**config.mk**
```make
export PLATFORM = ihp-sg13g2
export DESIGN_NAME = cpu_boot_seq
export DESIGN_NICKNAME = d
export VERILOG_FILES = /design/src/rtl/cpu_boot_seq_pkg.sv /design/src/rtl/boot_hold_cnt.sv /design/src/rtl/cpu_boot_seq.sv
export SDC_FILE = /design/constraint.sdc
export NUM_CORES = 1
export LEC_CHECK = 0
export ABC_AREA = 1
export BUFFER_PORTS_ARGS = -buffer_cell sg13g2_buf_2
export CAP_MARGIN = 15
export CORE_MARGIN = 18
export CORE_UTILIZATION = 40
export CTS_CLUSTER_SIZE = 4
export DETAILED_ROUTE_END_ITERATION = 6
export GPL_TIMING_DRIVEN = 0
export HOLD_SLACK_MARGIN = 0.03
export PLACE_DENSITY = 0.77
export SYNTH_ARGS = -nofsm -noshare
export SYNTH_HDL_FRONTEND = slang
export SYNTH_HIERARCHICAL = 1
export SYNTH_SLANG_ARGS = --single-unit
```
**constraint.sdc**
```tcl
create_clock -name clock_i -period 2.2 [get_ports clock_i]
set_clock_uncertainty 0.1 [all_clocks]
set_input_delay 0.22 -clock clock_i [delete_from_list [all_inputs] [get_ports clock_i]]
set_output_delay 0.22 -clock clock_i [all_outputs]
set_load 0.1 [all_outputs]
```
**src/rtl/cpu_boot_seq_pkg.sv**
```systemverilog
// Shared state encoding and default sizes for the cpu_boot_seq boot sequencer.
package cpu_boot_seq_pkg;

  localparam int unsigned DefDataW      = 32;
  localparam int unsigned DefRegN       = 32;
  localparam int unsigned DefImemDepth  = 256;
  localparam int unsigned DefHoldCycles = 4;

  typedef enum logic [2:0] {
    StRegInit = 3'd0,
    StImgLoad = 3'd1,
    StFill    = 3'd2,
    StHold    = 3'd3,
    StRun     = 3'd4,
    StFault   = 3'd5
  } boot_state_e;

  function automatic int unsigned max_w(int unsigned a, int unsigned b);
    return (a > b) ? a : b;
  endfunction

endpackage

```
**src/rtl/boot_hold_cnt.sv**
```systemverilog
// Loadable down-counter with a terminal-count flag; used to time the core reset hold.
module boot_hold_cnt #(
  parameter int unsigned Width = 3
) (
  input  logic             clk_i,
  input  logic             rst_i,
  input  logic             load_i,
  input  logic [Width-1:0] load_val_i,
  input  logic             en_i,
  output logic             tc_o
);

  logic [Width-1:0] cnt_q, cnt_d;

  always_comb begin
    cnt_d = cnt_q;
    if (load_i) begin
      cnt_d = load_val_i;
    end else if (en_i && (cnt_q != '0)) begin
      cnt_d = cnt_q - 1'b1;
    end
  end

  always_ff @(posedge clk_i or posedge rst_i) begin
    if (rst_i) begin
      cnt_q <= '0;
    end else begin
      cnt_q <= cnt_d;
    end
  end

  assign tc_o = (cnt_q == '0);

endmodule

```
**src/rtl/cpu_boot_seq.sv**
```systemverilog
// Boot sequencer: register-file init, instruction image load, timed core reset release.
// Optional zero fill of unused instruction memory is enabled by CPU_BOOT_ZERO_FILL_EN.
module cpu_boot_seq
  import cpu_boot_seq_pkg::*;
#(
  parameter int unsigned DATA_W      = DefDataW,
  parameter int unsigned REG_N       = DefRegN,
  parameter int unsigned REG_AW      = $clog2(REG_N),
  parameter int unsigned IMEM_DEPTH  = DefImemDepth,
  parameter int unsigned IMEM_AW     = $clog2(IMEM_DEPTH),
  parameter int unsigned HOLD_CYCLES = DefHoldCycles
) (
  input  logic               clock_i,
  input  logic               reset_i,
  input  logic               img_valid_i,
  output logic               img_ready_o,
  input  logic [DATA_W-1:0]  img_data_i,
  input  logic               img_last_i,
  output logic               rf_we_o,
  output logic [REG_AW-1:0]  rf_waddr_o,
  output logic [DATA_W-1:0]  rf_wdata_o,
  output logic               im_we_o,
  output logic [IMEM_AW-1:0] im_addr_o,
  output logic [DATA_W-1:0]  im_wdata_o,
  output logic               cpu_reset_o,
  output logic               done_o,
  output logic               err_o
);

  localparam int unsigned CntW  = max_w(REG_AW, IMEM_AW);
  localparam int unsigned HoldW = $clog2(HOLD_CYCLES + 1);

  localparam logic [CntW-1:0]  RegLast  = CntW'(REG_N - 1);
  localparam logic [CntW-1:0]  ImemLast = CntW'(IMEM_DEPTH - 1);
  localparam logic [HoldW-1:0] HoldLoad = HoldW'(HOLD_CYCLES - 1);

  boot_state_e     state_q;
  logic [CntW-1:0] cnt_q;
  logic            done_q, err_q, cpu_reset_q;
  logic            xfer, enter_hold, hold_tc;

  // Handshake is masked while reset is asserted so nothing is accepted during abort.
  assign img_ready_o = (state_q == StImgLoad) && !reset_i;
  assign xfer        = img_valid_i && img_ready_o;

  always_comb begin
    enter_hold = 1'b0;
    unique case (state_q)
      StImgLoad: begin
`ifdef CPU_BOOT_ZERO_FILL_EN
        enter_hold = xfer && img_last_i && (cnt_q == ImemLast);
`else
        enter_hold = xfer && img_last_i;
`endif
      end
`ifdef CPU_BOOT_ZERO_FILL_EN
      StFill:  enter_hold = (cnt_q == ImemLast);
`endif
      default: enter_hold = 1'b0;
    endcase
  end

  boot_hold_cnt #(
    .Width (HoldW)
  ) u_hold_cnt (
    .clk_i      (clock_i),
    .rst_i      (reset_i),
    .load_i     (enter_hold),
    .load_val_i (HoldLoad),
    .en_i       (state_q == StHold),
    .tc_o       (hold_tc)
  );

  always_ff @(posedge clock_i or posedge reset_i) begin
    if (reset_i) begin
      state_q     <= StRegInit;
      cnt_q       <= '0;
      done_q      <= 1'b0;
      err_q       <= 1'b0;
      cpu_reset_q <= 1'b0;
    end else begin
      unique case (state_q)
        StRegInit: begin
          if (cnt_q == RegLast) begin
            cnt_q   <= '0;
            state_q <= StImgLoad;
          end else begin
            cnt_q <= cnt_q + 1'b1;
          end
        end
        StImgLoad: begin
          if (xfer) begin
            if (!img_last_i && (cnt_q == ImemLast)) begin
              err_q   <= 1'b1;
              state_q <= StFault;
            end else begin
              cnt_q <= cnt_q + 1'b1;
              if (img_last_i) begin
                state_q <= enter_hold ? StHold : StFill;
              end
            end
          end
        end
`ifdef CPU_BOOT_ZERO_FILL_EN
        StFill: begin
          if (enter_hold) begin
            state_q <= StHold;
          end else begin
            cnt_q <= cnt_q + 1'b1;
          end
        end
`endif
        StHold: begin
          if (hold_tc) begin
            state_q     <= StRun;
            done_q      <= 1'b1;
            cpu_reset_q <= 1'b1;
          end
        end
        StRun, StFault: begin
          state_q <= state_q;
        end
        default: state_q <= StFault;
      endcase
    end
  end

  always_comb begin
    rf_we_o    = 1'b0;
    rf_waddr_o = '0;
    rf_wdata_o = '0;
    im_we_o    = 1'b0;
    im_addr_o  = '0;
    im_wdata_o = '0;
    if (!reset_i) begin
      unique case (state_q)
        StRegInit: begin
          rf_we_o    = 1'b1;
          rf_waddr_o = cnt_q[REG_AW-1:0];
          rf_wdata_o = DATA_W'(cnt_q[REG_AW-1:0]);
        end
        StImgLoad: begin
          im_we_o    = xfer;
          im_addr_o  = cnt_q[IMEM_AW-1:0];
          im_wdata_o = xfer ? img_data_i : '0;
        end
`ifdef CPU_BOOT_ZERO_FILL_EN
        StFill: begin
          im_we_o   = 1'b1;
          im_addr_o = cnt_q[IMEM_AW-1:0];
        end
`endif
        default: begin
          im_we_o = 1'b0;
        end
      endcase
    end
  end

  assign cpu_reset_o = cpu_reset_q;
  assign done_o      = done_q;
  assign err_o       = err_q;

endmodule

```
# Yosys cells after proc, flatten, opt, wreduce, memory -nomap -nowiden
# Index checks and enable logic that the tools add are counted.
[totals] reg_bits=16 inputBits=36 out_inout_bits=83 word_cells=63
[classes] addsub=2 n_eq_ne=11 mux=27 n_bitwise=1 reduce_logical=17
[op_table] op="$mux 32" n=3
[op_table] op="$mux 8" n=5
[op_table] op="$mux 3" n=7
[op_table] op="$mux 5" n=4
[op_table] op="$pmux 8 s2" n=1
[op_table] op="$pmux 3 s4" n=1
[op_table] op="$add 8x1->8 const B" n=1
[op_table] op="$eq 8x5->1 const B" n=1
[op_table] op="$eq 8x8->1 const B" n=1
[op_table] op="$ne 2x2->1 const B" n=4
[op_table] op="$eq 3x3->1 const B" n=2
[op_table] op="$logic_not 3->1" n=2
[op_table] op="$mux 1" n=6
[op_table] op="$reduce_and 3->1" n=2
[op_table] op="$logic_and 1x1->1" n=5
[op_table] op="$reduce_and 5->1" n=1
[op_table] op="$reduce_bool 2->1" n=2
[op_table] op="$eq 3x1->1 const B" n=1
[op_table] op="$eq 3x2->1 const B" n=1
[op_table] op="$ne 3x2->1 const B" n=1
[op_table] op="$reduce_bool 3->1" n=1
[op_table] op="$sub 3x1->3 const B" n=1
[op_table] op="$logic_not 1->1" n=2
[op_table] op="$reduce_and 2->1" n=1
[op_table] op="2 further kinds" n=2

# Logic depth before layout (Yosys ltp)
# Gate-level depths: netlist (run 1).
[depth] ltp_word=10 ltp_mapped=10 depth_no_buf=9

# By module
# Netlist (run 1), hierarchy kept.
[by_module_without_submodules] mod="cpu_boot_seq" instances=1 cells_per_inst=185 area_per_inst_um2=2162.8 seq_area_each_um2=636.9
[by_module_without_submodules] mod="boot_hold_cnt" instances=1 cells_per_inst=28 area_per_inst_um2=353.8 seq_area_each_um2=147.0

# Worst setup path after synthesis (run 1)
# No wires, ideal clock.
[synth_timing] path_type="reg2out" start="reg state_q[1]" end="out rf_wdata_o[0]" arrival_time_ns=2.378 required_time_ns=1.880 slack_ns=-0.498 stages_incl_launch_ff=7 path_buffers=1 path_cell_list="dfrbpq_1 > nor2_1 > nand2_1 > nor2_1 > inv_1 > nor2_1 > buf_1"
[synth_via] elab_chain_len=3
[synth_rtl] item="from (decl)" line="cpu_boot_seq.sv:37" source="boot_state_e state_q;"
[synth_rtl] item="from (signal assigned)" line="cpu_boot_seq.sv:76" source="state_q <= StRegInit;"
[synth_rtl] item="from (signal assigned)" line="cpu_boot_seq.sv:86" source="state_q <= StImgLoad;"
[synth_rtl] item="from (signal assigned)" line="cpu_boot_seq.sv:95" source="state_q <= StFault;"
[synth_rtl] item="$logic_not 3->1" line="cpu_boot_seq.sv:136" source="unique case (state_q)"
[synth_rtl] item="$mux 5" line="cpu_boot_seq.sv:136"
[synth_rtl] item="$mux 5" line="cpu_boot_seq.sv:135" source="if (!reset_i) begin"
[synth_rtl] item="to (decl)" line="cpu_boot_seq.sv:21" source="output logic [DATA_W-1:0] rf_wdata_o,"
# No other way between the ends.

# Worst setup path after layout (run 1)
[layout_timing] start="reg state_q[0]" end="out im_wdata_o[11]"
[layout_via] elab_chain_len=6
[layout_rtl] item="$eq 3x1->1 (*)" line="cpu_boot_seq.sv:43, cpu_boot_seq.sv:136"
[layout_rtl] item="$logic_and 1x1->1" line="cpu_boot_seq.sv:43" source="assign img_ready_o = (state_q == StImgLoad) && !reset_i;"
[layout_rtl] item="$logic_and 1x1->1" line="cpu_boot_seq.sv:44" source="assign xfer = img_valid_i && img_ready_o;"
[layout_rtl] item="$mux 32" line="cpu_boot_seq.sv:145" source="im_wdata_o = xfer ? img_data_i : '0;"
[layout_rtl] item="$mux 32 (*)" line="cpu_boot_seq.sv:136"
[layout_rtl] item="$mux 32 (*)" line="cpu_boot_seq.sv:135"
[layout_rtl] item="to (decl)" line="cpu_boot_seq.sv:24" source="output logic [DATA_W-1:0] im_wdata_o,"
# Every way passes the cells marked *; elsewhere a longest branch is shown, timed or not.

==> results of run 1 <==
state kept, by name, indices dropped and copies added (netlist names):
register / cells
cnt_q: 8
state_q: 3
err_o: 1
u_hold_cnt/cnt_q: 3
cpu_reset_o: 1
critical path: stages (launching register included):
cell	delay [ns]
dfrbpq_1	0.20
inv_1	0.07
nor3_2	0.15
nand2_2	0.10
buf_1	0.17
nor2b_2	0.13
inv_1	0.13
buf_2	0.11
buf_1	0.13
nor2b_1	0.08
buf_2	0.23
cell families after synthesis:
| logic type | after synthesis | synth area share, % |
|---|---|---|
| compound gates | 9 | 3.46 |
| flops | 16 | 31.1 |
| other cells | 2 | 0.577 |
| simple gates | 118 | 44.4 |
| buf+inv | 64 | 18.1 |
| xor+xnor | 4 | 2.31 |
layer usage:
| metal | up-vias | GRT usage, % | share of wire [%] |
|---|---|---|---|
| Metal5 | - | 0 | 0.62 |
| Metal4 | 6 | 0.0700 | 1.9 |
| Metal3 | 29 | 12.4 | 50 |
| Metal2 | 647 | 16.9 | 48 |
| Metal1 | 872 | - | - |
power groups by stage:
stage	registers [mW]	logic [mW]	clock network (mW)
finish	0.385	0.139	0.149
global route	0.385	0.145	0.162
CTS	0.385	0.135	0.152
detailed placement	0.389	0.135	0
global placement	0.389	0.134	0
floorplan	0.389	0.114	0
stage by stage:
step	hold WS, ns	util (%)	TNS, ns
2_1_floorplan	0.174	-	-3.95
3_3_place_gp	0.177	59.9	0
3_5_place_dp	0.176	61.0	0
4_1_cts	0.186	62.3	0
5_1_grt	0.192	62.3	0
6_report	0.186	62.3	0
worst paths after layout:
path                       startpoint             endpoint  slack [ns]  cells past startpoint
setup / recovery           state_q[0]       im_wdata_o[11]        0.20                     10
hold / removal                  err_o                err_o        0.19                      1
setup reg to reg           state_q[0]  u_hold_cnt/cnt_q[1]        0.33                     12
hold reg to reg                 err_o                err_o        0.19                      1
max in group asynchronous     reset_i           state_q[2]        1.54                      3
min in group asynchronous     reset_i  u_hold_cnt/cnt_q[0]        0.21                      2
area by class of cell:
class / instances / area, um^2
buffer: 39 / 310
sequential: 16 / 784
fill: 354 / 2250
tie: 30 / 218
timing repair buffer: 100 / 891
inverter: 25 / 145
multi-input combinational: 131 / 1280
clock buffer: 5 / 72.6
layout by cell type (no fill, tap or decap), drive strengths merged:
master,Yosys,final
a21oi,6,6
and2,1,1
and3,1,1
buf,39,144
dfrbpq,16,16
inv,25,25
nand2,32,32
nand2b,4,4
nand3,7,7
nand3b,1,1
nand4,9,9
nor2,19,19
nor2b,36,36
nor3,8,8
o21ai,3,3
tiehi,1,2
tielo,1,28
xnor2,3,3
xor2,1,1
==> impl_metrics.toml, run 1 <==
[status]
status = "complete, no violations"

[worst_setup_path]
crit_type = "reg -> out"
startpoint_type = "register"
crit_path_end_kind = "output pin"
critPathRequiredTime_ns = 1.88
path_max_fanout = 8
arrival_ns = 1.68

[floorplan]
rows = 20
die_area_um2 = 13300
start_util_pct = 42.3
die_width_um = 115
ioPinCount = 119
n_tap_cell = 0
die_h_um = 115
core_region_area_um2 = 5950

[routing]
wl_metal3_um = 3430
ant_nets = 0
drc = 0
routed_wl_um = 6890
vias = 1554
routed_via_density = 4.49
drt_iter0_markers = 75
dr_wl_metal4_um = 132
wl_per_cell_um = 19.9
first_pass_iters = 4
wl_metal2_um = 3280

[place]
placed_area_um2 = 3630
port_buffers = 91
dp_slack_ns = 0.125
dp.cells = 341
gp_congestion = 0.622
dp_hpwl_um = 6000

[cts]
cts_buffers = 5
cts_tree = "done"
clockBufferDepth = 2
postCtsHoldBufs = 0
cts_setup_buffers = 0
clockRootBuffer = "buf_4"
post_cts_resized = 0
cts-htree-levels = 2
path_clk_slew_ns = 0.04
clock-sinks = 16
clock_latency_ns = 0.18

[layout]
fin_cells = 346
final_area_um2 = 3710
antenna_cells = 0
syn_to_final_growth_pct = 47.2
drive_above_1_share_pct = 40.8
final_nets = 384

[yosys]
synth_area_per_cell_um2 = 11.8
synth.area.top_cells = "dfrbpq_1 31%, nor2b_1 12%, nand2_2 9.9%"
yosysWarnings = 4
synth.top_cell.area_share_pct = 31.1
seq_area_frac_synth_pct = 31.1
synth_seq_cells = 16
ys_types = 28
synthTopCellsByCount = "34 x nor2b_1, 33 x buf_1, 23 x nand2_2, 22 x inv_1, 18 x nor2_1"
synth_area_um2 = 2520
synth_top_cell_by_area = "dfrbpq_1"
yosys_most_used_dff = "dfrbpq_1"
syn_inst = 213
yosysMostFrequentCell = "nor2b_1"

[sta]
worst_pin_slew_ns = 0.314
fin_ws_ns = 0.200
slew_headroom_pct = 87.5
hold_viol = 0
fanout_violations = 0
fmax_mhz = 500
layout_min_cycle_time_ns = 2.00
fin_crit_sh_pct = 90.9
rsz0062_at_grt = "false"
drv_slew = 0
setup_viol = 0

[power_and_ir_drop]
power_density_nw_per_um2 = 182
p_comb_share_pct = 20.6
clkPwrFrac_pct = 22.2
p_leak_nw = 159
peakVddDrop_mv = 2.38
power_switching_uw = 169
p_sw_share_pct = 25.1
pwr-share-seq_pct = 57.2
p_int_uw = 504
finalPower_uw = 673

[grt]
grt_usage_pct = 7.22
grt_overflow = 0
grt_max_degree = 9
antenna_found_initial = 0
grt_pass1_vias = 1641
grt_pass1_wl_um = 10800

[worst_hold_path]
hold_path_class = "reg -> reg"

[run]
maxCapViolations = 0
Power figures use the tool's default switching activity.
==> run 2, diff against run 1 <==
--- a/config.mk
+++ b/config.mk
@@ -9,12 +9,11 @@
 export BUFFER_PORTS_ARGS = -buffer_cell sg13g2_buf_2
 export CAP_MARGIN = 15
 export CORE_MARGIN = 18
-export CORE_UTILIZATION = 40
+export CORE_UTILIZATION = 30
 export CTS_CLUSTER_SIZE = 4
 export DETAILED_ROUTE_END_ITERATION = 6
 export GPL_TIMING_DRIVEN = 0
 export HOLD_SLACK_MARGIN = 0.03
-export PLACE_DENSITY = 0.77
 export SYNTH_ARGS = -nofsm -noshare
 export SYNTH_HDL_FRONTEND = slang
 export SYNTH_HIERARCHICAL = 1
==> impl_metrics.toml, run 2 (synthesis gave the netlist of run 1 again) <==
[cts]
clockBufferDepth = 2
post_cts_resized = 0
postCtsHoldBufs = 0
cts_tree = "done"
path_clk_slew_ns = 0.04
cts_setup_buffers = 0
cts_buffers = 5
cts-htree-levels = 2
clockRootBuffer = "buf_4"
clock-sinks = 16
clock_latency_ns = 0.19

[worst_hold_path]
hold_path_class = "in -> reg"

[sta]
slew_headroom_pct = 84.7
hold_viol = 0
hold_slack_ns = 0.175
drv_slew = 0
fanout_violations = 0
layout_min_cycle_time_ns = 1.96
fin_crit_sh_pct = 89.2
worst_pin_slew_ns = 0.383
fmax_mhz = 509
final.setup.tns_ns = 0
rsz0062_at_grt = "false"
setup_viol = 0

[routing]
drt_iter0_markers = 29
wl_per_cell_um = 20.6
routed_wl_um = 7130
first_pass_iters = 4
wl_metal3_um = 3620
vias = 1515
dr_wl_metal4_um = 38
wl_metal2_um = 3470
ant_nets = 0
drc = 0
routed_via_density = 4.38

[layout]
final_nets = 384
mostFrequentLayoutCells = "83 x buf_2, 41 x buf_1, 34 x nor2b_1"
antenna_cells = 0
fillers = 528
syn_to_final_growth_pct = 49.9
top_regs = "cnt_q: 8 flops, state_q: 3 flops, u_hold_cnt/cnt_q: 3 flops"
drive_above_1_share_pct = 41.0
layout_commonest_cell = "buf_2"
largest_register_ffs = 8
regMostFlops = "cnt_q"

[status]
status = "complete, no violations"

[run]
maxCapViolations = 0

[grt]
grt_pass1_wl_um = 10600
grt_max_degree = 9
antenna_found_initial = 0
grt_overflow = 0
grt_usage_pct = 6.10
grt_pass1_vias = 1653

[worst_setup_path]
crit_type = "reg -> out"
startpoint_type = "register"
crit_path_end_kind = "output pin"
critPathRequiredTime_ns = 1.88
path_max_fanout = 8
arrival_ns = 1.64

[place]
dp_hpwl_um = 6040
gp_congestion = 0.615
port_buffers = 91

[floorplan]
start_util_pct = 31.7
die_width_um = 128
core_region_area_um2 = 7930
n_tap_cell = 0
rows = 23
die_area_um2 = 16300
ioPinCount = 119
die_h_um = 128

[power_and_ir_drop]
peakVddDrop_mv = 2.88
p_leak_nw = 274
finalPower_uw = 676
power_density_nw_per_um2 = 179
-- run 2: changes by cell type in the layout (fill, tap and decap cells not counted) --
cell and delta:
buf_4 +12, buf_1 -1, buf_2 -11
-- run 2: per-layer routing --
metal | up-vias | share of wire [%] | GRT usage, %
Metal2 | 636 | 49 | 13.9
Metal1 | 873 | - | -
Metal5 | - | 0 | 0
Metal4 | 0 | 0.53 | 0
Metal3 | 6 | 51 | 10.8
-- run 2: path summary, 6_finish.rpt --
check	start	end	slack [ns]	cells after the start
setup / recovery	state_q[0]	im_wdata_o[14]	0.24	10
hold reg to reg	err_o	err_o	0.19	1
min in group asynchronous	reset_i	u_hold_cnt/cnt_q[2]	0.19	2
max in group asynchronous	reset_i	cnt_q[5]	1.54	3
hold / removal	img_last_i	state_q[1]	0.18	3
setup reg to reg	state_q[0]	u_hold_cnt/cnt_q[1]	0.37	12
-- run 2: critical path, cell delays in order, from the launching register on --
cell and delay, ns:
dfrbpq_1 0.20, inv_1 0.07, nor3_2 0.14, nand2_2 0.10, buf_2 0.15, nor2b_2 0.11, inv_1 0.14, buf_2 0.11
buf_1 0.13, nor2b_1 0.08, buf_2 0.23
-- run 2: metrics by stage --
stage	std cells	worst slack, ns	cell area, um^2	utilization [%]
3_5_place_dp	341	0.106	3630	45.8
3_3_place_gp	332	0.194	3570	45.0
2_1_floorplan	241	-0.134	2740	-
5_1_grt	346	0.0258	3770	47.6
6_report	346	0.237	3770	47.6
4_1_cts	346	0.146	3710	46.7
-- run 2: power by group --
| part | internal (mW) | switching [mW] |
|---|---|---|
| Sequential | 0.385 | 0 |
| Combinational | 0.0357 | 0.103 |
| Clock | 0.0832 | 0.0690 |
-- run 2: layout make-up --
class	instances	area, um^2	share of cell area, %
Sequential cell	16	784	20.8
Timing Repair Buffer	100	958	25.4
Multi-Input combinational cell	131	1280	34.1
Clock buffer	5	72.6	1.92
Buffer	39	310	8.23
Inverter	25	145	3.85
Tie cell	30	218	5.77
==> run 3, diff against run 2 <==
--- a/config.mk
+++ b/config.mk
@@ -5,7 +5,6 @@
 export SDC_FILE = /design/constraint.sdc
 export NUM_CORES = 1
 export LEC_CHECK = 0
-export ABC_AREA = 1
 export BUFFER_PORTS_ARGS = -buffer_cell sg13g2_buf_2
 export CAP_MARGIN = 15
 export CORE_MARGIN = 18
==> constraint.sdc (replaced) <==
create_clock -name clock_i -period 2.3 [get_ports clock_i]
set_clock_uncertainty 0.1 [all_clocks]
set_input_delay 0.23 -clock clock_i [delete_from_list [all_inputs] [get_ports clock_i]]
set_output_delay 0.23 -clock clock_i [all_outputs]
set_load 0.1 [all_outputs]
==> impl_metrics.toml, run 3 <==
[status]
status = "complete, no violations"

[layout]
mostFrequentLayoutCells = "92 x buf_2, 44 x and2_1, 43 x buf_1"
syn_to_final_growth_pct = 51.0
drive_above_1_share_pct = 33.7
antenna_cells = 0
fin_cells = 306
layout_commonest_cell = "buf_2"
fin_util_pct = 47.5
final_nets = 344
top_regs = "cnt_q: 8 flops, state_q: 3 flops, u_hold_cnt/cnt_q: 3 flops"
regMostFlops = "cnt_q"
largest_register_ffs = 8
final_area_um2 = 3410

[worst_setup_path]
reg2regPathDepth = 5
critPathTopFamily = "buffers and inverters"
r2r_slack_ns = 0.84
arrival_ns = 1.80
path_max_fanout = 8
r2r-start = "cnt_q[1]"
startpoint = "reset_i"
worst_r2r_endpoint = "cnt_q[5]"
critPathSlowestCell = "buf_1"
critPathRequiredTime_ns = 1.97
cp.depth = 10
startpoint_type = "input pin"
crit_path_end_kind = "output pin"
cp_common_cell = "buf_1"
max_stage_delay_ns = 0.26
cp_cell_sequence = "buf_2 -> inv_1 -> buf_1 -> buf_1 -> and4_1 -> buf_1 -> buf_1 -> buf_1 -> and2_1 -> buf_2"
crit_type = "in -> out"
crit_buf_inv = 8
endpoint = "im_wdata_o[24]"

[place]
dp_hpwl_um = 5700
placed_area_um2 = 3340
port_buffers = 91
gp_congestion = 0.579
dp_slack_ns = 0.151
dp.cells = 301

[sta]
hold_viol = 0
fin_crit_sh_pct = 92.6
layout_min_cycle_time_ns = 2.13
worst_pin_slew_ns = 0.367
fanout_violations = 0
hold_slack_ns = 0.179
fmax_mhz = 470
fin_ws_ns = 0.171
slew_headroom_pct = 85.4
setup_viol = 0
final.setup.tns_ns = 0
drv_slew = 0
rsz0062_at_grt = "false"

[cts]
cts_buffers = 5
path_clk_slew_ns = 0.04
post_cts_resized = 0
clockBufferDepth = 2
clock_latency_ns = 0.18
cts_tree = "done"
clock-sinks = 16
postCtsHoldBufs = 0
cts-htree-levels = 2
cts_setup_buffers = 0
clockRootBuffer = "buf_4"

[yosys]
ys_types = 29
synth_area_um2 = 2260
yosysWarnings = 4
synth_area_per_cell_um2 = 12.8
synth_top_cell_by_area = "dfrbpq_1"
synthTopCellsByCount = "44 x and2_1, 37 x buf_1, 16 x dfrbpq_1, 9 x inv_1, 8 x nor2_1"
seq_area_frac_synth_pct = 34.7
synth.top_cell.area_share_pct = 34.7
yosys_most_used_dff = "dfrbpq_1"
synth.area.top_cells = "dfrbpq_1 35%, and2_1 18%, buf_1 12%"
yosysMostFrequentCell = "and2_1"
syn_inst = 176
synth_seq_cells = 16

[routing]
ant_nets = 0
drc = 0
dr_wl_metal4_um = 49
wl_per_cell_um = 21.5
vias = 1379
routed_wl_um = 6560
first_pass_iters = 4
wl_metal2_um = 3820
routed_via_density = 4.51
drt_iter0_markers = 45
wl_metal3_um = 2700

[floorplan]
ioPinCount = 119
core_region_area_um2 = 7190
die_h_um = 123
die_area_um2 = 15100
die_width_um = 123
rows = 22
n_tap_cell = 0
start_util_pct = 31.5

[grt]
grt_overflow = 0
grt_max_degree = 9
grt_usage_pct = 6.01
grt_pass1_vias = 1458
antenna_found_initial = 0
grt_pass1_wl_um = 10100

[power_and_ir_drop]
peakVddDrop_mv = 4.36
power_switching_uw = 453
clkPwrFrac_pct = 12.2
p_sw_share_pct = 38.7
power_density_nw_per_um2 = 343
p_leak_nw = 251
finalPower_mw = 1.17
p_comb_share_pct = 39.4
p_int_uw = 719
pwr-share-seq_pct = 48.5

[run]
maxCapViolations = 0

[worst_hold_path]
hold_path_class = "in -> reg"
## run 3: changes by cell type after synthesis, sizes merged, moves of 5 or more
cell / previous run / this run
inv: 25 / 9
nand2: 32 / 5
mux2: 0 / 5
nor2: 19 / 8
a21o: 0 / 5
nor2b: 36 / 3
and2: 1 / 44
nand4: 9 / 4
## run 3: area by class of cell
cell class / count / area, um^2
repair buffers: 97 / 869
flip-flops and latches: 16 / 784
inverters: 9 / 49.0
clock buffers: 5 / 72.6
plain buffers: 38 / 278
multi-input cells: 111 / 1140
fillers: 465 / 3770
tie cells: 30 / 218
## run 3: worst min path at each step
stage                            end  depth (start not counted)        from  slack (ns)
after floorplan             cnt_q[6]                          1    cnt_q[6]        0.18
after global placement         err_o                          1       err_o        0.17
after detailed placement       err_o                          1       err_o        0.18
after CTS                 state_q[1]                          3  img_last_i        0.18
after global routing      state_q[1]                          3  img_last_i        0.17
final                     state_q[1]                          3  img_last_i        0.18
## run 3: kinds of logic (layout without fill, tap and decap cells)
kind of cell           Yosys count  after routing  share of synthesized area [%]
AO/OA/AOI/OAI                   19             19                           8.99
XOR/XNOR                         6              6                           3.85
buffers and inverters           47            149                           14.4
flip-flops                      16             16                           34.7
multiplexers                     5              5                           4.01
other                            2             30                          0.642
AND/OR/NAND/NOR                 81             81                           33.4
## run 3: power groups by stage
stage,sequential [mW],combinational [mW],clock (mW)
floorplan,0.553,0.381,0
global placement,0.570,0.453,0
detailed placement,0.575,0.460,0
CTS,0.571,0.462,0.146
global route,0.583,0.499,0.158
finish,0.568,0.462,0.142
## run 3: tightest hold or removal path, stage by stage
cell and delay (ns):
buf_2 0.09, a21oi_1 0.07, a21oi_1 0.04
## run 3: layer usage
layer   part of all wire [%]  GRT usage (%)  vias to the layer above
Metal1                     -              -                      779
Metal2                    58           16.1                      588
Metal3                    41           8.87                       12
Metal4                  0.75              0                        0
Metal5                     0              0                        -
